[src/rtl/link_frame_deframer.sv]
// link_frame_deframer
//   Receive-side deframer for the RHS2116 coax link. Consumes the decoded bit
//   stream from the Manchester decoder, hunts for SYNC_WORD, extracts 32-bit
//   payload words (MSB first), optionally checks a CRC-8 (poly 0x07, init 0,
//   over payload only), and reports lock / error status.
//
//   Build option: define FRAME_CRC_EN for 48-bit frames with a CRC byte;
//   leave it undefined for 40-bit frames (crc_err_count tied to 0).
//
// Ports
//   clk_sys        in   system clock
//   rst_n          in   async active-low reset
//   rx_bit         in   decoded bit
//   rx_bit_valid   in   rx_bit qualifier, one bit accepted per cycle
//   data_out       out  last good payload word (held between pulses)
//   data_valid     out  one-cycle pulse, data_out is new
//   locked         out  frame alignment established
//   frame_count    out  emitted frames, wraps
//   crc_err_count  out  CRC failures, saturating
//   sync_err_count out  flywheel sync mismatches, saturating
module link_frame_deframer #(
  parameter logic [7:0] SYNC_WORD   = 8'hD5,
  parameter int         LOCK_FRAMES = 2,
  parameter int         LOSS_FRAMES = 3
) (
  input  logic        clk_sys,
  input  logic        rst_n,
  input  logic        rx_bit,
  input  logic        rx_bit_valid,
  output logic [31:0] data_out,
  output logic        data_valid,
  output logic        locked,
  output logic [7:0]  frame_count,
  output logic [7:0]  crc_err_count,
  output logic [7:0]  sync_err_count
);
  typedef enum logic [1:0] {HUNT, PAYLOAD, CRC, SYNC_CHK} state_t;
  state_t state, state_nx;

  logic [7:0]  hunt_sr, fld_sr;   // fld_sr collects the CRC byte and flywheel sync byte
  logic [31:0] pay_sr;
  logic [4:0]  bit_cnt;
  logic        sync_ok;
  logic [3:0]  good_cnt, miss_cnt;

  logic [7:0]  hunt_shift, fld_shift;
  logic [31:0] pay_shift, word;
  logic        last8, last32, lose;
  logic        frame_end, sync_hit, sync_miss;
  logic        crc_ok, crc_bad, frame_good;
  logic [3:0]  good_inc, miss_inc;

  assign hunt_shift = {hunt_sr[6:0], rx_bit};
  assign fld_shift  = {fld_sr[6:0], rx_bit};
  assign pay_shift  = {pay_sr[30:0], rx_bit};
  assign last8      = (bit_cnt == 5'd7);
  assign last32     = (bit_cnt == 5'd31);
  assign good_inc   = (good_cnt == 4'hF) ? good_cnt : good_cnt + 4'd1;
  assign miss_inc   = miss_cnt + 4'd1;
  assign lose       = (miss_inc >= 4'(LOSS_FRAMES));

`ifdef FRAME_CRC_EN
  logic [7:0] crc_calc, crc_next;
  // Bit-serial CRC-8, MSB-first feed; crc_calc holds the full payload CRC by
  // the time the CRC byte is being received.
  assign crc_next = {crc_calc[6:0], 1'b0} ^ ((crc_calc[7] ^ rx_bit) ? 8'h07 : 8'h00);
  assign crc_ok   = (fld_shift == crc_calc);
  assign word     = pay_sr;
`else
  assign crc_ok   = 1'b1;
  assign word     = pay_shift;   // frame ends on the last payload bit itself
`endif
  assign frame_good = frame_end & sync_ok & crc_ok;
  assign crc_bad    = frame_end & sync_ok & ~crc_ok;

  always_comb begin
    state_nx  = state;
    frame_end = 1'b0;
    sync_hit  = 1'b0;
    sync_miss = 1'b0;
    if (rx_bit_valid) begin
      case (state)
        HUNT:    if (hunt_shift == SYNC_WORD) state_nx = PAYLOAD;
        PAYLOAD: if (last32) begin
`ifdef FRAME_CRC_EN
          state_nx = CRC;
`else
          frame_end = 1'b1;
          state_nx  = SYNC_CHK;
`endif
        end
`ifdef FRAME_CRC_EN
        CRC:     if (last8) begin
          frame_end = 1'b1;
          state_nx  = SYNC_CHK;
        end
`endif
        SYNC_CHK: if (last8) begin
          if (fld_shift == SYNC_WORD) begin
            sync_hit = 1'b1;
            state_nx = PAYLOAD;
          end else begin
            sync_miss = 1'b1;
            state_nx  = lose ? HUNT : PAYLOAD;
          end
        end
        default: state_nx = HUNT;
      endcase
    end
  end

  always_ff @(posedge clk_sys or negedge rst_n) begin
    if (!rst_n) begin
      state          <= HUNT;
      hunt_sr        <= '0;
      fld_sr         <= '0;
      pay_sr         <= '0;
      bit_cnt        <= '0;
      sync_ok        <= 1'b0;
      good_cnt       <= '0;
      miss_cnt       <= '0;
      locked         <= 1'b0;
      data_out       <= '0;
      data_valid     <= 1'b0;
      frame_count    <= '0;
      sync_err_count <= '0;
    end else begin
      state      <= state_nx;
      data_valid <= frame_good;
      if (rx_bit_valid) begin
        case (state)
          HUNT: begin
            hunt_sr <= hunt_shift;
            bit_cnt <= '0;
            if (state_nx == PAYLOAD) sync_ok <= 1'b1;
          end
          PAYLOAD: begin
            pay_sr  <= pay_shift;
            bit_cnt <= bit_cnt + 5'd1;   // wraps 31->0 for the next field
          end
          default: begin
            fld_sr  <= fld_shift;
            bit_cnt <= last8 ? 5'd0 : bit_cnt + 5'd1;
          end
        endcase
        if (sync_hit) sync_ok <= 1'b1;
        if (sync_miss) begin
          sync_ok  <= 1'b0;
          good_cnt <= '0;
          if (sync_err_count != 8'hFF) sync_err_count <= sync_err_count + 8'd1;
          if (lose) begin
            miss_cnt <= '0;
            locked   <= 1'b0;
            hunt_sr  <= '0;
          end else begin
            miss_cnt <= miss_inc;
          end
        end
        if (frame_good) begin
          data_out    <= word;
          frame_count <= frame_count + 8'd1;
          good_cnt    <= good_inc;
          miss_cnt    <= '0;
          if (good_inc >= 4'(LOCK_FRAMES)) locked <= 1'b1;
        end
        if (crc_bad) good_cnt <= '0;
      end
    end
  end

`ifdef FRAME_CRC_EN
  always_ff @(posedge clk_sys or negedge rst_n) begin
    if (!rst_n) begin
      crc_calc      <= '0;
      crc_err_count <= '0;
    end else if (rx_bit_valid) begin
      if (state == PAYLOAD)        crc_calc <= crc_next;
      else if (state_nx == PAYLOAD) crc_calc <= '0;   // fresh CRC for each payload
      if (crc_bad && crc_err_count != 8'hFF) crc_err_count <= crc_err_count + 8'd1;
    end
  end
`else
  assign crc_err_count = 8'h00;
`endif

endmodule

[config.mk]
export PLATFORM = asap7
export DESIGN_NAME = link_frame_deframer
export DESIGN_NICKNAME = d
export VERILOG_FILES = /design/src/rtl/link_frame_deframer.sv
export SDC_FILE = /design/constraint.sdc
export NUM_CORES = 1
export LEC_CHECK = 0
export BUFFER_PORTS_ARGS = -buffer_cell BUFx2_ASAP7_75t_R
export CAP_MARGIN = 20
export CORE_AREA = 1 1 14.7 14.9
export CORNER = TC
export DETAILED_ROUTE_END_ITERATION = 10
export DIE_AREA = 0 0 15.7 15.9
export PLACE_DENSITY = 0.67
export SETUP_SLACK_MARGIN = 15.0
export SYNTH_ARGS = -nofsm -noshare
export SYNTH_HDL_FRONTEND = slang
export SYNTH_SLANG_ARGS = --single-unit
[constraint.sdc]
# times in ps, capacitances in fF
create_clock -name clk_sys -period 435 [get_ports clk_sys]
set_clock_uncertainty 10 [all_clocks]
set_input_delay 0 -clock clk_sys [delete_from_list [all_inputs] [get_ports clk_sys]]
set_output_delay 0 -clock clk_sys [all_outputs]
set_load 1 [all_outputs]
==> results of run 1 <==
## cell usage in the layout (no fill, tap or decap), drive strengths merged, types with 2 or more instances in the layout
cell and instances:
TIEHI 109, OA211 8, AO21 6, CKINVDC 2
AND2 33, XNOR2 11, AND4 3, OR3 22
OAI21 5, OR4 9, NAND2 48, OR2 5
AND5 2, BUF 83, OR5 4, DFFASRHQN 109
AOI22 3, AND3 11, NOR3 2, AOI21 36
NOR2 5, OA21 40, TIELO 8, INV 77
## where the power goes
group / leakage [nW] / switching, mW / internal (mW)
logic: 39.3 / 0.155 / 0.155
registers: 19.6 / 0.0744 / 0.397
clock network: 2.19 / 0.102 / 0.0616
## through the flow
| step | cells | setup WS, ps | cell area [sq um] |
|---|---|---|---|
| after floorplan | 585 | 160 | 78.9 |
| after global placement | 717 | 64.4 | 83.8 |
| after detailed placement | 718 | 56.1 | 84.3 |
| after CTS | 747 | 49.6 | 87.4 |
| after global routing | 747 | 30.2 | 87.4 |
| final | 747 | 44.0 | 87.4 |
## how the worst min path moves through the flow
stage                     startpoint        endpoint  slack, ps  depth (start not counted)
after floorplan                rst_n      bit_cnt[0]        -31                          0
after global placement        rx_bit       pay_sr[0]         30                          2
final                          rst_n    data_out[15]        0.6                          6
after global routing           rst_n  frame_count[1]        0.2                          6
after detailed placement       rst_n    data_out[14]         14                          1
after CTS                      rst_n      pay_sr[16]        0.3                          6
## repair_timing
action,in CTS,in global routing
setup buffers,0,0
endpoints found under the hold margin,85,0
hold buffers,13,0
## flip-flops by register name (all words and copies together), names as in the netlist
| signal | count |
|---|---|
| bit_cnt | 5 |
| data_out | 32 |
| data_valid | 1 |
| fld_sr | 7 |
| frame_count | 8 |
| good_cnt | 4 |
| hunt_sr | 7 |
| locked | 1 |
| miss_cnt | 2 |
| pay_sr | 31 |
| state | 2 |
| sync_err_count | 8 |
| sync_ok | 1 |
## worst register-to-register path, stage delays in order, from the launching register on
cell	delay, ps
DFFASRHQNx1	81
INVx1	21
AND3x4	49
NAND3x2	53
INVx2	48
BUFx6f	44
NAND2x1	44
OA21x2	24
## kinds of logic after synthesis
group / share of synthesized area (%)
compound gates: 15.2
xor+xnor: 2.41
buf+inv: 7.82
flops: 56.0
other cells: 0.118
simple gates: 18.5
## area by class of cell
class                   count  area [sq um]  share of cell area (%)
tie cells                 117          5.12                    5.85
well taps                 102          2.97                    3.40
flip-flops and latches    109          41.3                    47.3
multi-input cells         257          26.7                    30.5
clock inverters             5         0.889                    1.02
repair buffers             72          5.82                    6.66
clock buffers              11          1.30                    1.48
inverters                  74          3.34                    3.82
## metal layers
layer	global-route usage, %	share of wire [%]
M7	0	0
M6	0	0
M5	2.22	3.5
M4	1.63	8.0
M3	12.3	50
M2	14.0	38
==> impl_metrics.tcl, run 1 <==
set metrics [dict create \
    outcome "finished, final reports clean" \
    fin_setup_tns_ps 0 \
    start_util_pct 39.2 \
    m2_length_um 469 \
    drive_above_1_share_pct 29.9 \
    clk_pin_slew_ps 33 \
    critPathLaunch "state[0]" \
    r2r_cells 7 \
    report.final.slew_viol_count 0 \
    num_rows 51 \
    finalHoldViolCount 0 \
    slew_headroom_pct 44.5 \
    synth_area_per_cell_sq_um 0.157 \
    setup_viol 0 \
    wl_per_cell_um 1.64 \
    fmax_mhz 2560 \
    synth_warnings 1 \
    wl_m3_um 613 \
    io_buffers 53 \
    grt_pass1_vias 4318 \
    timing.hold.ws_ps 0.627 \
    max-clock-path-buffers 2 \
    ff2ff_setup_slack_ps 44 \
    area_growth_pct 18.4 \
    leakage_nw 61.1 \
    path_buf_inv 3 \
    via_per_inst 6.23 \
    drt-pass1-iter-count 4 \
    cp.arrival_ps 432 \
    grt_use_total_pct 6.15 \
    h-tree-depth 3 \
    ant_nets 0 \
    grt_max_degree 44 \
    timing.critical_path.to "data_out[4]" \
    cts_root_buffer "BUFx4" \
    cts_sinks 109 \
    synthArstFlopShare_pct 100 \
    die_x_um 15.7 \
    cp-start-kind "flop" \
    hold_path_class "primary input to async pin" \
    min_period_over_period_pct 89.9 \
    gp_congestion 0.533 \
    path_delay_family "simple AND/OR/NAND/NOR gates" \
    end_kind "flop" \
    synth.largest_area_cell "DFFASRHQNx1" \
    timing.rr.start "state[0]" \
    grt_pass1_wl_um 2000 \
    yosysTopAreaCellShare_pct 56.0 \
    clk_latency_ps 68 \
    post-route-util_pct 46.5 \
    synth.distinct_cells 37 \
    path_depth 7 \
    diodes 0 \
    powerDensity_nw_per_um2 10800 \
    r2r_end "data_out[4]" \
    die_y_um 15.9 \
    route.detailed.drc 0 \
    routed_wl_um 1220 \
    worst_ep_required_time_ps 476 \
    cts_resized 0 \
    yosys_register_bits 109 \
    cts_buffers 9 \
    ys_seq_area_share_pct 56.0 \
    crit_fanout 43 \
    ir_drop_uv 2440 \
    slowest_delay_ps 81 \
    core_area_sq_um 188 \
    crit_type "flop to flop" \
    grt-ovfl-total 0 \
    fillCellCount 948 \
    rsz0062_at_grt "no" \
    dp.final_hpwl_um 854 \
    yosys-top-cells-count "DFFASRHQNx1, INVx1, NAND2x1" \
    worstMarginPinSlew_ps 177 \
    fin_nets 644 \
    cap_violations 0 \
    pin_count 62 \
    cpMaxStageDelayCell "DFFASRHQNx1" \
    fp.dieArea_sq_um 250 \
    fin_crit_ps 391 \
    vias 4655 \
    ys_top_cells_by_area "DFFASRHQNx1, AOI21x1, NAND2x1, OA21x2, INVx1" \
    crit_chain "INVx1 > AND3x4 > NAND3x2 > INVx2 > BUFx6f > NAND2x1 > OA21x2" \
    post-synth-top-count-cell "DFFASRHQNx1" \
    syn-cell-area_sq_um 73.8 \
    cts_tree "built" \
    drt_iter0_drc 150 \
    p_total_mw 0.946 \
    ys.flop_type "DFFASRHQNx1" \
    wl_m4_um 98 \
    syn_inst 470 \
]
Note: power is estimated with default switching activity, not from simulation.
==> inputs of run 2 (changes only) <==
--- a/config.mk
+++ b/config.mk
@@ -5,13 +5,13 @@
 export SDC_FILE = /design/constraint.sdc
 export NUM_CORES = 1
 export LEC_CHECK = 0
-export BUFFER_PORTS_ARGS = -buffer_cell BUFx2_ASAP7_75t_R
 export CAP_MARGIN = 20
 export CORE_AREA = 1 1 14.7 14.9
 export CORNER = TC
 export DETAILED_ROUTE_END_ITERATION = 10
 export DIE_AREA = 0 0 15.7 15.9
-export PLACE_DENSITY = 0.67
+export DONT_BUFFER_PORTS = 1
+export PLACE_DENSITY = 0.64
 export SETUP_SLACK_MARGIN = 15.0
 export SYNTH_ARGS = -nofsm -noshare
 export SYNTH_HDL_FRONTEND = slang
==> run 2 against run 1 <==
Against the previous run: the flow now finishes with violations (hold timing); count of clock-buffer cells in the layout is 1 lower; routed wire length is 3.8% lower; sequential share of layout area is 2.6 points higher; final area is 5.1% lower.
==> impl_metrics.tcl, run 2 (synthesis gave the netlist of run 1 again) <==
set metrics [dict create \
    die_y_um 15.9 \
    h-tree-depth 3 \
    cts_sinks 109 \
    drt_iter0_drc 70 \
    pin_count 62 \
    hold_path_class "primary input to async pin" \
    largest_reg_flops 32 \
    dpl_worst_slack_ps 47.9 \
    fin_crit_ps 398 \
    regMostFlops "data_out" \
    rsz0062_at_grt "no" \
    routed_wl_um 1180 \
    drive_above_1_share_pct 23.6 \
    p_total_mw 0.893 \
    cts_buffers 9 \
    slowest_delay_ps 82 \
    crit_fanout 33 \
    path_buf_inv 3 \
    end_kind "flop" \
    cap_violations 0 \
    ant_nets 0 \
    clk_pin_slew_ps 31 \
    leakage_nw 55.0 \
    area_growth_pct 12.3 \
    place_area_sq_um 79.9 \
    worstMarginPinSlew_ps 181 \
    path_delay_family "buffers and inverters" \
    report.final.slew_viol_count 0 \
    diodes 0 \
    timing.hold.ws_ps -0.408 \
    slew_headroom_pct 43.3 \
    cp-start-kind "flop" \
    cts_root_buffer "BUFx4" \
    ff2ff_setup_slack_ps 37 \
    crit_chain "INVx1 > AND3x4 > NAND3x2 > INVx2 > BUFx3 > NAND2x1 > OA21x2" \
    route.detailed.drc 0 \
    fin_cells 694 \
    grt_max_degree 110 \
    wl_m3_um 579 \
    via_per_inst 6.27 \
    fmax_mhz 2510 \
    finalWorstSetupSlack_ps 36.6 \
    ir_drop_uv 2430 \
    critPathLaunch "state[0]" \
    io_buffers 0 \
    crit_type "flop to flop" \
    start_util_pct 39.2 \
    cp.arrival_ps 439 \
    grt-ovfl-total 0 \
    m2_length_um 449 \
    fin_nets 591 \
    fillCellCount 928 \
    vias 4350 \
    drt-pass1-iter-count 4 \
    clk_latency_ps 68 \
    die_x_um 15.7 \
    outcome "finished with violations" \
    cts_tree "built" \
    biggestRegsByFlops "data_out (32), pay_sr (31)" \
    fp.dieArea_sq_um 250 \
    grt_pass1_wl_um 1950 \
    num_rows 51 \
    grt_pass1_vias 4098 \
    cts_setup_buffers 0 \
    mostFrequentLayoutCells "DFFASRHQNx1, TIEHIx1, INVx1" \
    setup_viol 0 \
    fin_area_sq_um 82.9 \
    finalHoldViolCount 4 \
    hold_buffers 15 \
    violations "hold timing" \
    worst_ep_required_time_ps 475 \
    wl_m4_um 106 \
    grt_use_total_pct 5.97 \
    timing.rr.start "state[0]" \
    dp.final_hpwl_um 812 \
    min_period_over_period_pct 91.6 \
    core_area_sq_um 188 \
    post-route-util_pct 44.1 \
    cpMaxStageDelayCell "DFFASRHQNx1" \
    powerDensity_nw_per_um2 10800 \
    wl_per_cell_um 1.70 \
    place_inst 663 \
    gp_congestion 0.525 \
    max-clock-path-buffers 2 \
    fin_setup_tns_ps 0 \
]
## run 2: cell types whose count changed in the layout (fill, tap and decap cells not counted), sizes merged
cell	delta
BUF	-54
CKINVDC	-1
INV	+2
## run 2: power by group
part	internal (mW)	switching, mW
Combinational	0.126	0.146
Clock	0.0478	0.102
Sequential	0.397	0.0747
Total	0.571	0.322
## run 2: per-layer routing
metal | global-route usage [%] | vias up | share of wire, %
M1 | - | 1618 | -
M2 | 13.6 | 2458 | 38
M3 | 12.0 | 224 | 49
M4 | 1.89 | 50 | 9.0
M5 | 1.78 | 0 | 3.5
M6 | 0 | 0 | 0
M7 | 0 | - | 0
## run 2: worst register-to-register path, stage delays in order, from the launching register on
cell and delay (ps):
DFFASRHQNx1 82, INVx1 22, AND3x4 52, NAND3x2 53, INVx2 56, BUFx3 56, NAND2x1 27, OA21x2 24
## run 2: layout make-up
cell class / instances / area (sq um) / area share (%)
clock inverters: 6 / 0.773 / 0.932
flip-flops and latches: 109 / 41.3 / 49.8
repair buffers: 19 / 1.76 / 2.13
inverters: 74 / 3.34 / 4.03
clock buffers: 10 / 0.991 / 1.20
multi-input cells: 257 / 26.7 / 32.1
well taps: 102 / 2.97 / 3.59
tie cells: 117 / 5.12 / 6.17
## run 2: path summary, 6_finish.rpt
| path | cells after the start | endpoint |
|---|---|---|
| setup reg to reg | 7 | data_out[8] |
| min in group clk_sys | 5 | fld_sr[0] |
| max in group asynchronous | 5 | pay_sr[19] |
| hold / removal | 5 | frame_count[1] |
| hold reg to reg | 1 | frame_count[6] |
| setup / recovery | 7 | data_out[8] |
==> inputs of run 3 (changes only) <==
--- a/config.mk
+++ b/config.mk
@@ -12,6 +12,7 @@
 export DIE_AREA = 0 0 15.7 15.9
 export DONT_BUFFER_PORTS = 1
 export PLACE_DENSITY = 0.64
+export RECOVER_POWER = 100
 export SETUP_SLACK_MARGIN = 15.0
 export SYNTH_ARGS = -nofsm -noshare
 export SYNTH_HDL_FRONTEND = slang
==> run 3 against run 2 <==
Against the previous run: the run ends with capacitance limit, slew limit unresolved; power decreased by 0.39%; core utilization down 0.22 points; cell count did not move; register-to-register slack barely moved; die area unchanged; routed wire length up 0.17%; sequential power about the same; largest cell class unchanged; critical path depth stayed put; fmax grew 0.26%.
==> impl_metrics.tcl, run 3 (synthesis gave the netlist of run 1 again) <==
set metrics [dict create \
    outcome "finished with violations" \
    violations "capacitance limit, slew limit" \
    cts_tree "built" \
    drive_above_1_share_pct 23.1 \
    num_rows 51 \
    cp-start-kind "flop" \
    die_y_um 15.9 \
    hold_path_class "primary input to flop" \
    fp.dieArea_sq_um 250 \
    routed_wl_um 1180 \
    cts_root_buffer "BUFx4" \
    gp_congestion 0.525 \
    drt_iter0_drc 71 \
    comb_power_share_pct 30.1 \
    grt_pass1_wl_um 1950 \
    io_buffers 0 \
    ir_drop_uv 2430 \
    fin_setup_tns_ps 0 \
    worst_ep_required_time_ps 475 \
    cts_sinks 109 \
    fmax_mhz 2520 \
    pwr-share-clk_pct 16.8 \
    r2r_end "data_out[8]" \
    pin_count 62 \
    drt-pass1-iter-count 4 \
    timing.rr.start "state[0]" \
    grt_pass1_vias 4098 \
    cp.arrival_ps 438 \
    area_growth_pct 11.8 \
    wl_per_cell_um 1.70 \
    ff2ff_setup_slack_ps 38 \
    regMostFlops "data_out" \
    slew_headroom_pct -51.7 \
    rsz0062_at_grt "no" \
    seq_power_share_pct 53.1 \
    crit_chain "INVx1 > AND3x4 > NAND3x2 > INVx2 > BUFx3 > NAND2x1 > OA21x2" \
    core_area_sq_um 188 \
    fin_nets 591 \
    max-clock-path-buffers 2 \
    dp.final_hpwl_um 812 \
    p_int_mw 0.569 \
    report.final.slew_viol_count 110 \
    crit_type "flop to flop" \
    cap_violations 1 \
    biggestRegsByFlops "data_out (32), pay_sr (31)" \
    cts_buffers 9 \
    r2r_cells 7 \
    via_per_inst 6.28 \
    crit_fanout 33 \
    grt_use_total_pct 5.97 \
    slowest_delay_ps 82 \
    cpMaxStageDelayCell "DFFASRHQNx1" \
    grt-ovfl-total 0 \
    p_sw_share_pct 36.0 \
    setup_viol 0 \
    mostFrequentLayoutCells "DFFASRHQNx1, TIEHIx1, INVx1" \
    worstMarginPinSlew_ps 485 \
    hold_depth 5 \
    end_kind "flop" \
    finalHoldViolCount 0 \
    grt_max_degree 110 \
    h-tree-depth 3 \
    leakage_nw 54.1 \
    timing.hold.ws_ps 0.321 \
    clk_latency_ps 68 \
    powerDensity_nw_per_um2 10800 \
    fin_crit_ps 397 \
    clk_pin_slew_ps 32 \
    start_util_pct 39.2 \
    p_total_mw 0.890 \
    diodes 0 \
    p_sw_mw 0.320 \
    vias 4360 \
    hold_path.startpoint "rx_bit" \
    die_x_um 15.7 \
    min_period_over_period_pct 91.4 \
    route.detailed.drc 0 \
    largest_reg_flops 32 \
    min_to "fld_sr[0]" \
    ant_nets 0 \
]
run 3: layout make-up:
class	instances	area, sq um
clock inverters	6	0.773
fillers	930	106
repair buffers	19	1.50
tie cells	117	5.12
flip-flops and latches	109	41.3
multi-input cells	257	26.6
clock buffers	10	0.991
inverters	74	3.27
well taps	102	2.97
run 3: worst max-delay path by stage:
stage                        endpoint  startpoint  slack, ps
finish                    data_out[8]    state[0]         38
detailed placement        data_out[8]    state[0]         48
global placement         data_out[10]    state[0]         57
CTS                       data_out[8]    state[0]         41
floorplan           sync_err_count[3]    state[0]        160
global route              data_out[8]    state[0]         20
run 3: metal layers:
metal | share of wire [%] | vias up | wire length [um] | global-route usage, %
M1 | - | 1618 | - | -
M2 | 38 | 2479 | 452 | 13.6
M3 | 49 | 213 | 581 | 12.0
M4 | 8.8 | 50 | 104 | 1.89
M5 | 3.5 | 0 | 41 | 1.78
M6 | 0 | 0 | 0 | 0
M7 | 0 | - | 0 | 0
run 3: what timing repair did:
action,in CTS,in global routing
endpoints found under the hold margin,171,0
setup endpoints to repair,0,0
hold buffers,15,0
setup buffers,0,0
run 3: worst max-delay path, delay by kind of cell (launching register included):
kind                   cells  cell delay (ps)
buffers and inverters      3              128
AND/OR/NAND/NOR            3              122
flip-flops                 1               82
AO/OA/AOI/OAI              1               24
run 3: power groups by stage:
stage	clock network (mW)	registers [mW]	logic, mW
CTS	0.152	0.473	0.275
detailed placement	0	0.482	0.262
floorplan	0	0.472	0.246
global placement	0	0.481	0.258
finish	0.149	0.473	0.268
global route	0.161	0.480	0.285
run 3: through the flow:
stage | util, % | area, sq um | cells | worst slack [ps]
after floorplan | - | 78.9 | 585 | 160
after detailed placement | 42.5 | 79.9 | 663 | 47.9
final | 43.9 | 82.5 | 694 | 37.6
after CTS | 44.1 | 82.9 | 694 | 40.6
after global placement | 42.5 | 79.9 | 663 | 56.9
after global routing | 43.9 | 82.5 | 694 | 19.7
